===== src/rtl/if_fetch_queue.sv =====
// rtl/if_fetch_queue.sv - instruction fetch front end: PC, in-order imem requests, fetch queue to decode
// Optional same-cycle response bypass to decode when IF_BYPASS_EN is defined.
module if_fetch_queue #(
   parameter logic [31:0] RESET_PC = 32'h0000_0000,
   parameter int          FQ_DEPTH = 4
) (
   input  logic        clk,
   input  logic        reset,
   output logic        imem_req_valid,
   output logic [31:0] imem_req_addr,
   input  logic        imem_req_ready,
   input  logic        imem_rsp_valid,
   input  logic [31:0] imem_rsp_data,
   input  logic        redirect_valid,
   input  logic [31:0] redirect_pc,
   output logic        id_valid,
   output logic [31:0] id_pc,
   output logic [31:0] id_instr,
   input  logic        id_ready
);
   localparam int AW = $clog2(FQ_DEPTH);
   localparam logic [AW+1:0] DEPTH_W = (AW+2)'(FQ_DEPTH);
   localparam logic [AW:0]   DEPTH_C = (AW+1)'(FQ_DEPTH);

   logic [31:0]   pc;
   logic [31:0]   q_pc    [FQ_DEPTH];
   logic [31:0]   q_instr [FQ_DEPTH];
   logic [31:0]   tag_pc  [FQ_DEPTH];
   logic [AW-1:0] q_rd, q_wr, tag_rd, tag_wr;
   logic [AW:0]   q_cnt, outstanding, drop;
   logic          q_empty, accept, rsp_live, bypass, push, pop;

   always_comb begin
      q_empty        = (q_cnt == '0);
      // credit: every in-flight request must have a queue slot waiting for it
      imem_req_valid = !reset && !redirect_valid &&
                       (({1'b0, q_cnt} + {1'b0, outstanding}) < DEPTH_W);
      imem_req_addr  = pc;
      accept         = imem_req_valid && imem_req_ready;
      rsp_live       = imem_rsp_valid && (drop == '0) && !redirect_valid && !reset;
`ifdef IF_BYPASS_EN
      bypass         = rsp_live && q_empty;
`else
      bypass         = 1'b0;
`endif
      id_valid       = !reset && (!q_empty || bypass);
      id_pc          = bypass ? tag_pc[tag_rd] : q_pc[q_rd];
      id_instr       = bypass ? imem_rsp_data  : q_instr[q_rd];
      pop            = id_valid && id_ready && !q_empty;
      push           = rsp_live && !(bypass && id_ready);
   end

   always_ff @(posedge clk) begin
      if (reset) begin
         pc          <= RESET_PC;
         q_rd        <= '0;
         q_wr        <= '0;
         q_cnt       <= '0;
         tag_rd      <= '0;
         tag_wr      <= '0;
         outstanding <= '0;
         drop        <= '0;
      end else begin
         outstanding <= outstanding + (AW+1)'(accept) - (AW+1)'(imem_rsp_valid);
         if (redirect_valid) begin
            pc     <= {redirect_pc[31:2], 2'b00};
            q_rd   <= '0;
            q_wr   <= '0;
            q_cnt  <= '0;
            tag_rd <= '0;
            tag_wr <= '0;
            // everything still in flight after this cycle belongs to the old path
            drop   <= outstanding - (AW+1)'(imem_rsp_valid);
         end else begin
            if (accept) begin
               pc     <= pc + 32'd4;
               tag_wr <= tag_wr + AW'(1);
            end
            if (imem_rsp_valid) begin
               if (drop != '0)
                  drop <= drop - (AW+1)'(1);
               else
                  tag_rd <= tag_rd + AW'(1);
            end
            if (push)
               q_wr <= q_wr + AW'(1);
            if (pop)
               q_rd <= q_rd + AW'(1);
            q_cnt <= q_cnt + (AW+1)'(push) - (AW+1)'(pop);
         end
      end
   end

   always_ff @(posedge clk) begin
      if (!reset && !redirect_valid) begin
         if (accept)
            tag_pc[tag_wr] <= pc;
         if (push) begin
            q_pc[q_wr]    <= tag_pc[tag_rd];
            q_instr[q_wr] <= imem_rsp_data;
         end
      end
   end

   always_ff @(posedge clk) begin
      if (!reset)
         assert (!(push && q_cnt == DEPTH_C));
   end
endmodule


===== config.mk =====
export PLATFORM = ihp-sg13g2
export DESIGN_NAME = if_fetch_queue
export DESIGN_NICKNAME = d
export VERILOG_FILES = /design/src/rtl/if_fetch_queue.sv
export SDC_FILE = /design/constraint.sdc
export NUM_CORES = 1
export LEC_CHECK = 0
export ABC_AREA = 1
export ABC_CLOCK_PERIOD_IN_PS = 2280
export BUFFER_PORTS_ARGS = -buffer_cell sg13g2_buf_1
export CELL_PAD_IN_SITES_DETAIL_PLACEMENT = 1
export CELL_PAD_IN_SITES_GLOBAL_PLACEMENT = 2
export CORE_MARGIN = 30
export CORE_UTILIZATION = 41
export CTS_CLUSTER_SIZE = 4
export DETAILED_ROUTE_END_ITERATION = 10
export PLACE_DENSITY_LB_ADDON = 0.1
export SETUP_SLACK_MARGIN = 0.02
export SLEW_MARGIN = 0
export SYNTH_ARGS = -nofsm -noshare
export SYNTH_HDL_FRONTEND = slang
export SYNTH_SLANG_ARGS = --single-unit

===== constraint.sdc =====
create_clock -name clk -period 2.28 [get_ports clk]
set_input_delay 0.57 -clock clk [delete_from_list [all_inputs] [get_ports clk]]
set_output_delay 0.57 -clock clk [all_outputs]
set_load 0.02 [all_outputs]

# After elaboration in Yosys (flattened, before gate mapping)
# Memory sizes are Yosys's and may differ from the RTL's. A register that Yosys moved wholly into a read port is not among the register bits.
# Cells that the tools add are included.
dict set report totals {
  register_bits 49
  latchBits 0
  mem_bits_rw 384
  romBits 0
  in_bits 70
  out_inout_bits 98
  elab_cells 64
  memories 3
}
# name depth word_bits read_ports rd_ports_with_merged_regs wr line_no
set memory_table {}
lappend memory_table {q_instr 4 32 1 1 1 27} ;# logic [31:0] q_instr [FQ_DEPTH];
lappend memory_table {q_pc 4 32 1 1 1 26} ;# logic [31:0] q_pc [FQ_DEPTH];
lappend memory_table {tag_pc 4 32 1 1 1 28} ;# logic [31:0] tag_pc [FQ_DEPTH];
dict set report classes {
  addsub 12
  mul 0
  div 0
  magnitude_cmp 1
  eq_ne 0
  shifts 0
  mux 17
  bitwise 1
  n_reduce_logical 21
}
# cell n
set ops {}
lappend ops {{$mux 32} 2}
lappend ops {{$add 32x3->32 const B} 1}
lappend ops {{$mux 2} 6}
lappend ops {{$logic_and 1x1->1} 9}
lappend ops {{$mux 3} 3}
lappend ops {{$sub 3x1->3} 3}
lappend ops {{$add 2x1->2 const B} 4}
lappend ops {{$add 3x1->3} 2}
lappend ops {{$logic_not 3->1} 2}
lappend ops {{$mux 1} 6}
lappend ops {{$reduce_bool 2->1} 3}
lappend ops {{$add 3x3->4} 1}
lappend ops {{$lt 4x3->1 const B} 1}
lappend ops {{$reduce_and 2->1} 2}
lappend ops {{$logic_not 1->1} 3}
lappend ops {{$reduce_bool 3->1} 1}
lappend ops {{$sub 3x1->3 const B} 1}
lappend ops {{$reduce_or 2->1} 1}
lappend ops {{$not 1->1} 1}

# Depth between registers and ports, before layout
# Gate-level depths: netlist of the first run.
dict set report logic_depth {
  depth_word 7
  depth_mapped 17
  mapped_depth_nobuf 13
}

# Worst setup path before layout of the first run
# Ideal clock, no wire load.
dict set report synth_timing {
  path_kind {input-to-reg}
  startpoint {input redirect_valid}
  endpoint {memory q_pc[3][14]}
  setup_time_ns 0.122
  t_arrival_ns 1.868
  t_required_ns 2.158
  path_slack_ns 0.291
  stages 9
  n_path_buf 4
  path_cell_list {buf_1 > nor2_1 > inv_1 > nor2_1 > and3_1 > buf_1 > buf_1 > buf_1 > mux2_1}
}
dict set report synth_via {
  elab_chain_len 6
  word_cells_on_any_way 7
  cone_classes {3 x mux; 4 x reduce/logical}
}
# element line_no
set synth_rtl {}
lappend synth_rtl {{start: declaration} 14} ;# input logic redirect_valid,
lappend synth_rtl {{$logic_not 1->1 (*)} {40, 95}}
lappend synth_rtl {{$logic_and 1x1->1 (2 in a row)} 40} ;# rsp_live = imem_rsp_valid && (drop == '0) && !redirect_valid && !reset;
lappend synth_rtl {{$mux 1} 98} ;# if (push) begin
lappend synth_rtl {{$mux 1 (*)} 95} ;# if (!reset && !redirect_valid) begin
lappend synth_rtl {{$mux 1 (implied by the code) (*)} 99} ;# q_pc[q_wr] <= tag_pc[tag_rd];
lappend synth_rtl {{end: declaration} 26}
# Mark *: on every way between the ends. The rest lies on a longest branch, timed or not.

# Worst setup path after layout of the first run
dict set report layout_timing {
  startpoint {register pc[3] (netlist: imem_req_addr[3])}
  endpoint {register pc[31] (netlist: imem_req_addr[31])}
}
dict set report layout_via {
  elab_chain_len 3
}
# element line_no
set layout_rtl {}
lappend layout_rtl {{start: declaration} 25} ;# logic [31:0] pc;
lappend layout_rtl {{start signal: assignment} 66} ;# pc <= {redirect_pc[31:2], 2'b00};
lappend layout_rtl {{start signal: assignment} 76} ;# pc <= pc + 32'd4;
lappend layout_rtl {{$add 32x3->32} 76}
lappend layout_rtl {{$mux 32} 75} ;# if (accept) begin
lappend layout_rtl {{$mux 32} 65} ;# if (redirect_valid) begin
# No other way between the ends. The select of a mux whose other input is x is not followed.
# A chain may end at the register's enable or synchronous reset.

==> results of run 1 <==
worst min-delay path by stage:
stage / cells after the start / end / slack [ns]
after global placement: 2 / tag_pc[0][23] / 0.28
final: 2 / tag_pc[2][11] / 0.29
after detailed placement: 2 / q_instr[0][2] / 0.28
after CTS: 2 / q_instr[0][2] / 0.29
after global routing: 2 / tag_pc[0][26] / 0.30
after floorplan: 2 / q_instr[0][0] / 0.27
power groups by stage:
| stage | logic (W) | registers, W | clock network, W |
|---|---|---|---|
| floorplan | 0.00123 | 0.0111 | 0 |
| global placement | 0.00188 | 0.0112 | 0 |
| detailed placement | 0.00192 | 0.0112 | 0 |
| CTS | 0.00194 | 0.0112 | 0.0113 |
| global route | 0.00215 | 0.0112 | 0.0116 |
| finish | 0.00187 | 0.0112 | 0.0112 |
state kept, by name (all words and copies together), names as in the netlist, named ones only:
name           cells
q_instr          128
q_pc             120
tag_pc           120
imem_req_addr     30
drop               3
outstanding        3
q_cnt              3
q_rd               2
q_wr               2
tag_rd             2
tag_wr             2
layout by cell type (no fill, tap or decap), types with 4 or more instances in the layout:
master,instances
a22oi_1,118
buf_8,7
inv_1,96
nor3_1,14
nor2_1,64
buf_16,129
tiehi,419
dfrbpq_1,417
buf_4,15
nand3_1,27
buf_2,35
nor2b_1,5
tielo,4
o21ai_1,228
nand4_1,4
buf_1,356
a21oi_1,251
nand3b_1,4
nand2b_1,4
mux2_1,120
xnor2_1,12
nand2_1,456
nor3_2,4
timing repair:
item	4_1_cts	5_1_grt
pin swaps	0	1
hold buffers	0	0
setup buffers	0	3
gates resized for setup	2	3
setup endpoints to repair	24	32
hold endpoints to repair	0	0
metrics by stage:
stage | hold slack, ns | total power (W) | cell area [sq um] | util (%)
global route | 0.299 | 0.0249 | 45800 | 53.8
CTS | 0.288 | 0.0244 | 45800 | 53.8
detailed placement | 0.281 | 0.0131 | 39900 | 46.9
global placement | 0.277 | 0.0131 | 39900 | 46.9
finish | 0.286 | 0.0242 | 45800 | 53.8
floorplan | 0.268 | 0.0124 | 38200 | -
worst register-to-register path: cells and delay by family (launching register included):
kind,cells,stage delay [ns]
and+or+nand+nor,13,1.55
DFF,1,0.21
buffers and inverters,2,0.22
cell families after synthesis:
logic type	after synthesis
AO/OA/AOI/OAI	600
XOR/XNOR	14
buffers and inverters	297
flip-flops	419
multiplexers	120
other	2
AND/OR/NAND/NOR	589
layout make-up:
| cell class | instances | area share (%) |
|---|---|---|
| inverter | 97 | 1.17 |
| clock buffer | 129 | 12.8 |
| tie | 423 | 6.70 |
| multi-input combinational | 1323 | 27.3 |
| sequential | 419 | 44.8 |
| timing repair buffer | 413 | 7.17 |
| clock inverter | 1 | 0.0119 |
per-layer routing:
metal	vias to the layer above	global-route usage [%]
Metal1	8352	-
Metal2	7030	18.9
Metal3	48	14.4
Metal4	0	0
Metal5	-	0
==> results.toml, run 1 <==
[outcome]
status = "finished with violations"
failed_checks = "max-fanout violations"

[setup_path]
worstReg2RegEnd = "imem_req_addr[31]"
slowest_stage = "dfrbpq_1"
required_ns = 2.49
critPathBufInv = 2
cp_top_family = "simple AND/OR/NAND/NOR gates"
r2r_slack_ns = 0.18
cp_num_cells = 15
cp-start-kind = "register"
crit_path_start = "imem_req_addr[3]"
rr_startpoint = "imem_req_addr[3]"
cpPeakStageDelay_ns = 0.21
cp_max_fo = 5
worstRegToRegCells = 15
path_cells = "nand3_1, nor3_2, nand4_1, buf_2, nor3_2, nand4_1, buf_2, nor3_2, nand4_1, nor3_2, nand4_1, nand2_1, nand2_1, nor2b_1, nor2b_2"
cp-end-kind = "register"
crit_path_end = "imem_req_addr[31]"
crit_type = "register to register"
cp.arrival_ns = 2.31

[timing]
rsz0062_at_grt = "yes"
relSlewSlack_pct = 87.2
slew_violations = 0
tightest_slew_ns = 0.321
drv_fanout = 1
tns_ns = 0
skew_ns = 0.0131
layout_setup_ws_ns = 0.183
post-route-period-util_pct = 92.0
fin_crit_ns = 2.10
finalSetupViolations = 0
hold_violations = 0
timing.fmax_mhz = 477

[power]
sw_frac_of_total_pct = 18.5
p_leak_nw = 2500
p_sw_w = 0.00447
power.internal_w = 0.0197
p_per_area_nw_per_um2 = 528
vdd_drop_max_mv = 13.9
seq_power_share_pct = 46.1
power_frac_clock_pct = 46.1
comb_power_share_pct = 7.7

[synthesis]
synthTopCellsByArea = "dfrbpq_1 58%, nand2_1 9.4%, a21oi_1 6.5%, mux2_1 6.2%, o21ai_1 5.9%"
synth_top_cell_by_area = "dfrbpq_1"
yosys.area_share.simple_pct = 12.7
synth.area.mux_share_pct = 6.20
ys.warnings.count = 1
synth_comb_area_leader = "compound AO/OA/AOI/OAI gates"
synth-compound-area-share_pct = 16.1
synth_top_cell_area_share_pct = 58.5
ys.flop_type = "dfrbpq_1"
synthMostInstantiatedCell = "nand2_1"
ys_ff_latch = 419
synth_commonest_cells = "456 x nand2_1, 419 x dfrbpq_1, 251 x a21oi_1, 228 x o21ai_1, 193 x buf_1"
synthCells = 2041
synth.distinct_cells = 31
avgSynthCellArea_sq_um = 17.2
syn_area_sq_um = 35100
yosysSeqAreaShare_pct = 58.5
synthXorXnorAreaFrac_pct = 0.579

[placement]
dp_slack_ns = 0.0654
io_buffers = 161
dpl.cell_count = 2672
gp_congestion = 0.538
hpwl_um = 60700

[global_route]
grt_first_pass_wirelength_um = 120000
grt_overflow = 0
grt_max_degree = 17
grt_pass1_vias = 17300
antenna_found_initial = 0
grt_usage_pct = 8.23

[detailed_routing]
vias = 15400
wl_metal3_um = 37600
routedWlPerCell_um = 27.9
viasPerCell = 5.50
dr_wl_metal4_um = 296
top_layer = "Metal4"
first_pass_iters = 4
metal2_length_um = 40300
drt_iter0_markers = 502
wirelength_um = 78100
antenna_left = 0
drc = 0

[layout]
final_nets = 2869
n_antenna_cell = 0
area_delta_synth_final_pct = 30.5
drive_gt1_share_pct = 7.02
regArea_sq_um = 20500
multi_input_area_sq_um = 12500
instances_no_fill = 2805
fill_cells = 5545

[clock_network]
cts_tree = "built"
insertion_delay_ns = 0.34
htree_num_levels = 4
clk_path_buf_depth = 3
clkSlewWorstSetupHoldPaths_ns = 0.02
numCtsBuffers = 122
cts_sinks = 419
cts-root-buf = "buf_16"

[floorplanning]
core-area_sq_um = 85100
pin_count = 168
start_util_pct = 41.3
dieArea_sq_um = 124000
die_width_um = 353
taps = 0
die_h_um = 353
rows = 77

[worst_hold_path]
hold_path.class = "register to register"
hold_path.startpoint = "tag_pc[2][11]"

[run]
max-cap-violations = 0
(Power assumes the default switching activity.)
==> inputs of run 2 (changes only) <==
==> constraint.sdc (replaced) <==
create_clock -name clk -period 2.28 [get_ports clk]
set_input_delay 0.456 -clock clk [delete_from_list [all_inputs] [get_ports clk]]
set_output_delay 0.456 -clock clk [all_outputs]
set_load 0.02 [all_outputs]
==> run 2 against run 1 <==
The run still ends with max-fanout violations unresolved. Combinational power hardly changed. Fmax is 0.97% lower. Final cell count stayed put. Clock skew is 0.0040 ns higher. Count of clock-buffer cells in the layout stayed put. Global-route usage hardly changed.
==> results.toml, run 2 (same netlist as run 1, synthesis figures left out) <==
[global_route]
grt_pass1_vias = 17300
grt_max_degree = 17
grt_usage_pct = 8.26
grt_overflow = 0
grt_first_pass_wirelength_um = 120000
antenna_found_initial = 0

[detailed_routing]
vias = 15500
first_pass_iters = 4
drc = 0
viasPerCell = 5.53
antenna_left = 0
routedWlPerCell_um = 27.7
drt_iter0_markers = 511
wirelength_um = 77700

[layout]
n_antenna_cell = 0
largest_register_ffs = 128
regMostFlops = "q_instr"
fin_util_pct = 53.8
area_delta_synth_final_pct = 30.3
final_cell_mix = "456 x nand2_1, 419 x dfrbpq_1, 419 x tiehi"
reg.largest.list = "q_instr x128, q_pc x120, tag_pc x120"
drive_gt1_share_pct = 6.27
layout_commonest_cell = "nand2_1"
final_nets = 2869

[outcome]
status = "finished with violations"
failed_checks = "max-fanout violations"

[timing]
post-route-period-util_pct = 92.9
slew_violations = 0
hold_violations = 0
tightest_slew_ns = 0.357
finalSetupViolations = 0
relSlewSlack_pct = 85.8
fin_crit_ns = 2.12
timing.fmax_mhz = 472
drv_fanout = 1
skew_ns = 0.0171
rsz0062_at_grt = "yes"
hold_ws_ns = 0.283

[floorplanning]
die_width_um = 353
pin_count = 168
rows = 77
die_h_um = 353
dieArea_sq_um = 124000
start_util_pct = 41.3
core-area_sq_um = 85100
taps = 0

[setup_path]
required_ns = 2.51
cp-start-kind = "register"
cp-end-kind = "register"
worstReg2RegEnd = "imem_req_addr[31]"
rr_startpoint = "imem_req_addr[3]"
crit_path_start = "imem_req_addr[3]"
worstRegToRegCells = 15
r2r_slack_ns = 0.16
cp.arrival_ns = 2.34
cp_max_fo = 5
crit_type = "register to register"
crit_path_end = "imem_req_addr[31]"

[power]
vdd_drop_max_mv = 24.8
p_leak_nw = 2500
p_per_area_nw_per_um2 = 529

[placement]
gp_congestion = 0.537
hpwl_um = 59700
io_buffers = 161

[worst_hold_path]
hold_path.class = "register to register"
hold_path_depth = 2

[clock_network]
cts_tree = "built"
clkSlewWorstSetupHoldPaths_ns = 0.02
clk_path_buf_depth = 3
cts-root-buf = "buf_16"
htree_num_levels = 4
insertion_delay_ns = 0.35
numCtsBuffers = 122
cts_sinks = 419

[run]
max-cap-violations = 0
-- run 2: layer usage --
metal   track usage (%)  wire (um)
Metal5                0          0
Metal4           0.0137        387
Metal3             14.5      37700
Metal2             18.9      39600
-- run 2: worst max-delay path, cell delays in order, from the launching register on --
cell and delay (ns):
dfrbpq_1 0.20, nand3_1 0.12, nor3_2 0.13, nand4_1 0.13, buf_4 0.11, nor3_2 0.12, nand4_1 0.14, buf_2 0.12
nor3_2 0.11, nand4_1 0.17, nor3_2 0.22, nand2_2 0.12, nor2_2 0.09, nand3_1 0.08, nor2b_1 0.10, nor2b_2 0.04
-- run 2: repair_timing --
item | CTS | global route
hold buffers | 0 | 0
resized for setup | 0 | 4
setup buffers | 0 | 4
setup endpoints to repair | 0 | 30
-- run 2: worst min path at each step --
stage                        endpoint               from
floorplan               q_instr[0][0]      q_instr[0][0]
global placement        q_instr[2][5]      q_instr[2][5]
detailed placement      tag_pc[0][21]      tag_pc[0][21]
CTS                    q_instr[3][18]  imem_rsp_data[18]
global route        imem_req_addr[12]    redirect_pc[12]
finish                  tag_pc[0][25]      tag_pc[0][25]
-- run 2: metrics by stage --
step | std cells | total power, W | setup slack, ns | cell area (sq um) | setup TNS (ns)
after CTS | 2801 | 0.0244 | 0.0486 | 45700 | 0
after global placement | 2671 | 0.0131 | 0.161 | 39800 | 0
after global routing | 2805 | 0.0250 | -0.0318 | 45700 | -0.0318
after floorplan | 2462 | 0.0124 | 0.299 | 38200 | 0
after detailed placement | 2671 | 0.0132 | 0.111 | 39800 | 0
final | 2805 | 0.0242 | 0.162 | 45700 | 0
-- run 2: layout make-up --
cell class / count / area (sq um)
fill: 5553 / 39300
sequential: 419 / 20500
multi-input combinational: 1323 / 12500
clock buffer: 129 / 5850
timing repair buffer: 413 / 3240
tie: 423 / 3070
inverter: 97 / 528
clock inverter: 1 / 5.44
-- run 2: power by group --
group          total [W]  internal (W)  switching [W]
clock network     0.0112       0.00817        0.00300
registers         0.0111        0.0109       0.000249
logic            0.00187      0.000630        0.00124
total             0.0242        0.0197        0.00449
==> inputs of run 3 (changes only) <==
--- a/config.mk
+++ b/config.mk
@@ -10,7 +10,6 @@
 export BUFFER_PORTS_ARGS = -buffer_cell sg13g2_buf_1
 export CELL_PAD_IN_SITES_DETAIL_PLACEMENT = 1
 export CELL_PAD_IN_SITES_GLOBAL_PLACEMENT = 2
-export CORE_MARGIN = 30
 export CORE_UTILIZATION = 41
 export CTS_CLUSTER_SIZE = 4
 export DETAILED_ROUTE_END_ITERATION = 10
==> run 3 against run 2 <==
The run still ends with max-fanout violations unresolved. Non-clock buffer count increased by 9. Hold slack improved by 0.0015 ns. Critical path depth increased by 4. Die area decreased by 14%. Register-to-register slack about the same. Fmax decreased by 0.11%. Final area increased by 0.42%. Highest routed layer is now Metal5.
==> results.toml, run 3 (same netlist as run 1, synthesis figures left out) <==
[global_route]
grt_usage_pct = 9.30
grt_max_degree = 17
antenna_found_initial = 0
grt_first_pass_wirelength_um = 118000
grt_pass1_vias = 17400
grt_overflow = 0

[run]
max-cap-violations = 0

[setup_path]
slowest_stage = "dfrbpq_2"
cp-end-kind = "register"
crit_path_frequent_cell = "buf_1"
crit_path_start = "imem_req_addr[3]"
rr_startpoint = "imem_req_addr[3]"
crit_type = "register to register"
cp_max_fo = 4
cp_top_family = "simple AND/OR/NAND/NOR gates"
critPathBufInv = 11
cpPeakStageDelay_ns = 0.20
r2r_slack_ns = 0.16
required_ns = 2.49
cp-start-kind = "register"
path_cells = "nand3_1, nor3_2, nand4_1, nor3_2, buf_1, buf_1, buf_1, buf_1, buf_1, buf_1, buf_1, buf_1, buf_1, buf_1, buf_1, nand2_1, o21ai_1, nand3_1, a21oi_1"
cp.arrival_ns = 2.33

[floorplanning]
dieArea_sq_um = 107000
die_width_um = 328
start_util_pct = 41.3
core-area_sq_um = 85100
taps = 0
pin_count = 168
rows = 77
die_h_um = 328

[placement]
dp_slack_ns = -0.147
io_buffers = 161
gp_congestion = 0.501
hpwl_um = 57600
dpl.cell_count = 2664

[clock_network]
hold_buffers = 0
htree_num_levels = 4
clk_path_buf_depth = 3
insertion_delay_ns = 0.34
numCtsBuffers = 122
cts_sinks = 419
cts-root-buf = "buf_16"
cts_tree = "built"
clkSlewWorstSetupHoldPaths_ns = 0.02

[detailed_routing]
wirelength_um = 76200
dr_wl_metal4_um = 243
viasPerCell = 5.56
metal2_length_um = 41200
vias = 15700
drc = 0
wl_metal3_um = 34800
drt_iter0_markers = 493
routedWlPerCell_um = 27.1
first_pass_iters = 4
antenna_left = 0

[worst_hold_path]
hold_path.startpoint = "tag_pc[2][25]"
hold_path.class = "register to register"

[layout]
regArea_sq_um = 20500
multi_input_area_sq_um = 12500
layout_commonest_cell = "nand2_1"
instances_no_fill = 2814
area_delta_synth_final_pct = 30.9
reg.largest.list = "q_instr x128, q_pc x120, tag_pc x120"
fin_util_pct = 54.0
final_nets = 2878
largest_register_ffs = 128
fill_cells = 5546
final_cell_mix = "456 x nand2_1, 419 x tiehi, 417 x dfrbpq_1"
n_antenna_cell = 0
regMostFlops = "q_instr"
drive_gt1_share_pct = 6.82

[timing]
timing.fmax_mhz = 472
tns_ns = 0
slew_violations = 0
hold_violations = 0
layout_setup_ws_ns = 0.160
relSlewSlack_pct = 82.3
post-route-period-util_pct = 93.0
drv_fanout = 1
fin_crit_ns = 2.12
skew_ns = 0.0128
rsz0062_at_grt = "yes"
tightest_slew_ns = 0.443
finalSetupViolations = 0

[outcome]
status = "finished with violations"
failed_checks = "max-fanout violations"

[power]
total_power_w = 0.0242
p_leak_nw = 2490
p_per_area_nw_per_um2 = 527
vdd_drop_max_mv = 8.79
==> run 3: changes by cell type in the layout (fill, tap and decap cells not counted), sizes merged <==
cell / previous run / this run
buf: 542 / 551
==> run 3: cell type report <==
cell class | count | area share, %
Sequential cell | 419 | 44.7
Multi-Input combinational cell | 1323 | 27.3
Clock buffer | 129 | 12.7
Timing Repair Buffer | 422 | 7.43
Tie cell | 423 | 6.68
Inverter | 97 | 1.15
Clock inverter | 1 | 0.0119
==> run 3: metal layers <==
metal	vias to the layer above	global-route usage [%]	share of wire, %
Metal1	8347	-	-
Metal2	7243	22.2	54
Metal3	63	15.6	46
Metal4	3	0	0.32
Metal5	-	0	0.010
==> run 3: stage by stage <==
| step | hold WS (ns) | instance area (sq um) |
|---|---|---|
| after floorplan | 0.268 | 38200 |
| after global placement | 0.277 | 39900 |
| after detailed placement | 0.281 | 39900 |
| after CTS | 0.286 | 45800 |
| after global routing | 0.296 | 45900 |
| final | 0.285 | 45900 |
==> run 3: worst reg2reg max path: stages, from the launching register on <==
cell      delay (ns)
dfrbpq_2        0.20
nand3_1         0.13
nor3_2          0.15
nand4_1         0.17
nor3_2          0.13
buf_1           0.10
buf_1           0.08
buf_1           0.07
buf_1           0.06
buf_1           0.06
buf_1           0.07
buf_1           0.07
buf_1           0.06
buf_1           0.06
buf_1           0.06
buf_1           0.09
nand2_1         0.13
o21ai_1         0.12
nand3_1         0.10
a21oi_1         0.08
==> run 3: repair_timing <==
item | 4_1_cts | 5_1_grt
pin swaps | 6 | 8
gates cloned | 0 | 0
setup buffers | 7 | 13
resized for setup | 3 | 7
setup endpoints to repair | 11 | 32
==> run 3: final timing paths <==
kind                                          end  cells after the start
worst max-delay path            imem_req_addr[14]                     19
worst min-delay path                tag_pc[2][25]                      2
worst max register to register  imem_req_addr[14]                     19
worst min register to register      tag_pc[2][25]                      2
==> run 3: power breakdown <==
part / total [W] / internal [W] / switching, W
combinational: 0.00186 / 0.000639 / 0.00122
sequential: 0.0111 / 0.0109 / 0.000248
clock: 0.0112 / 0.00817 / 0.00301
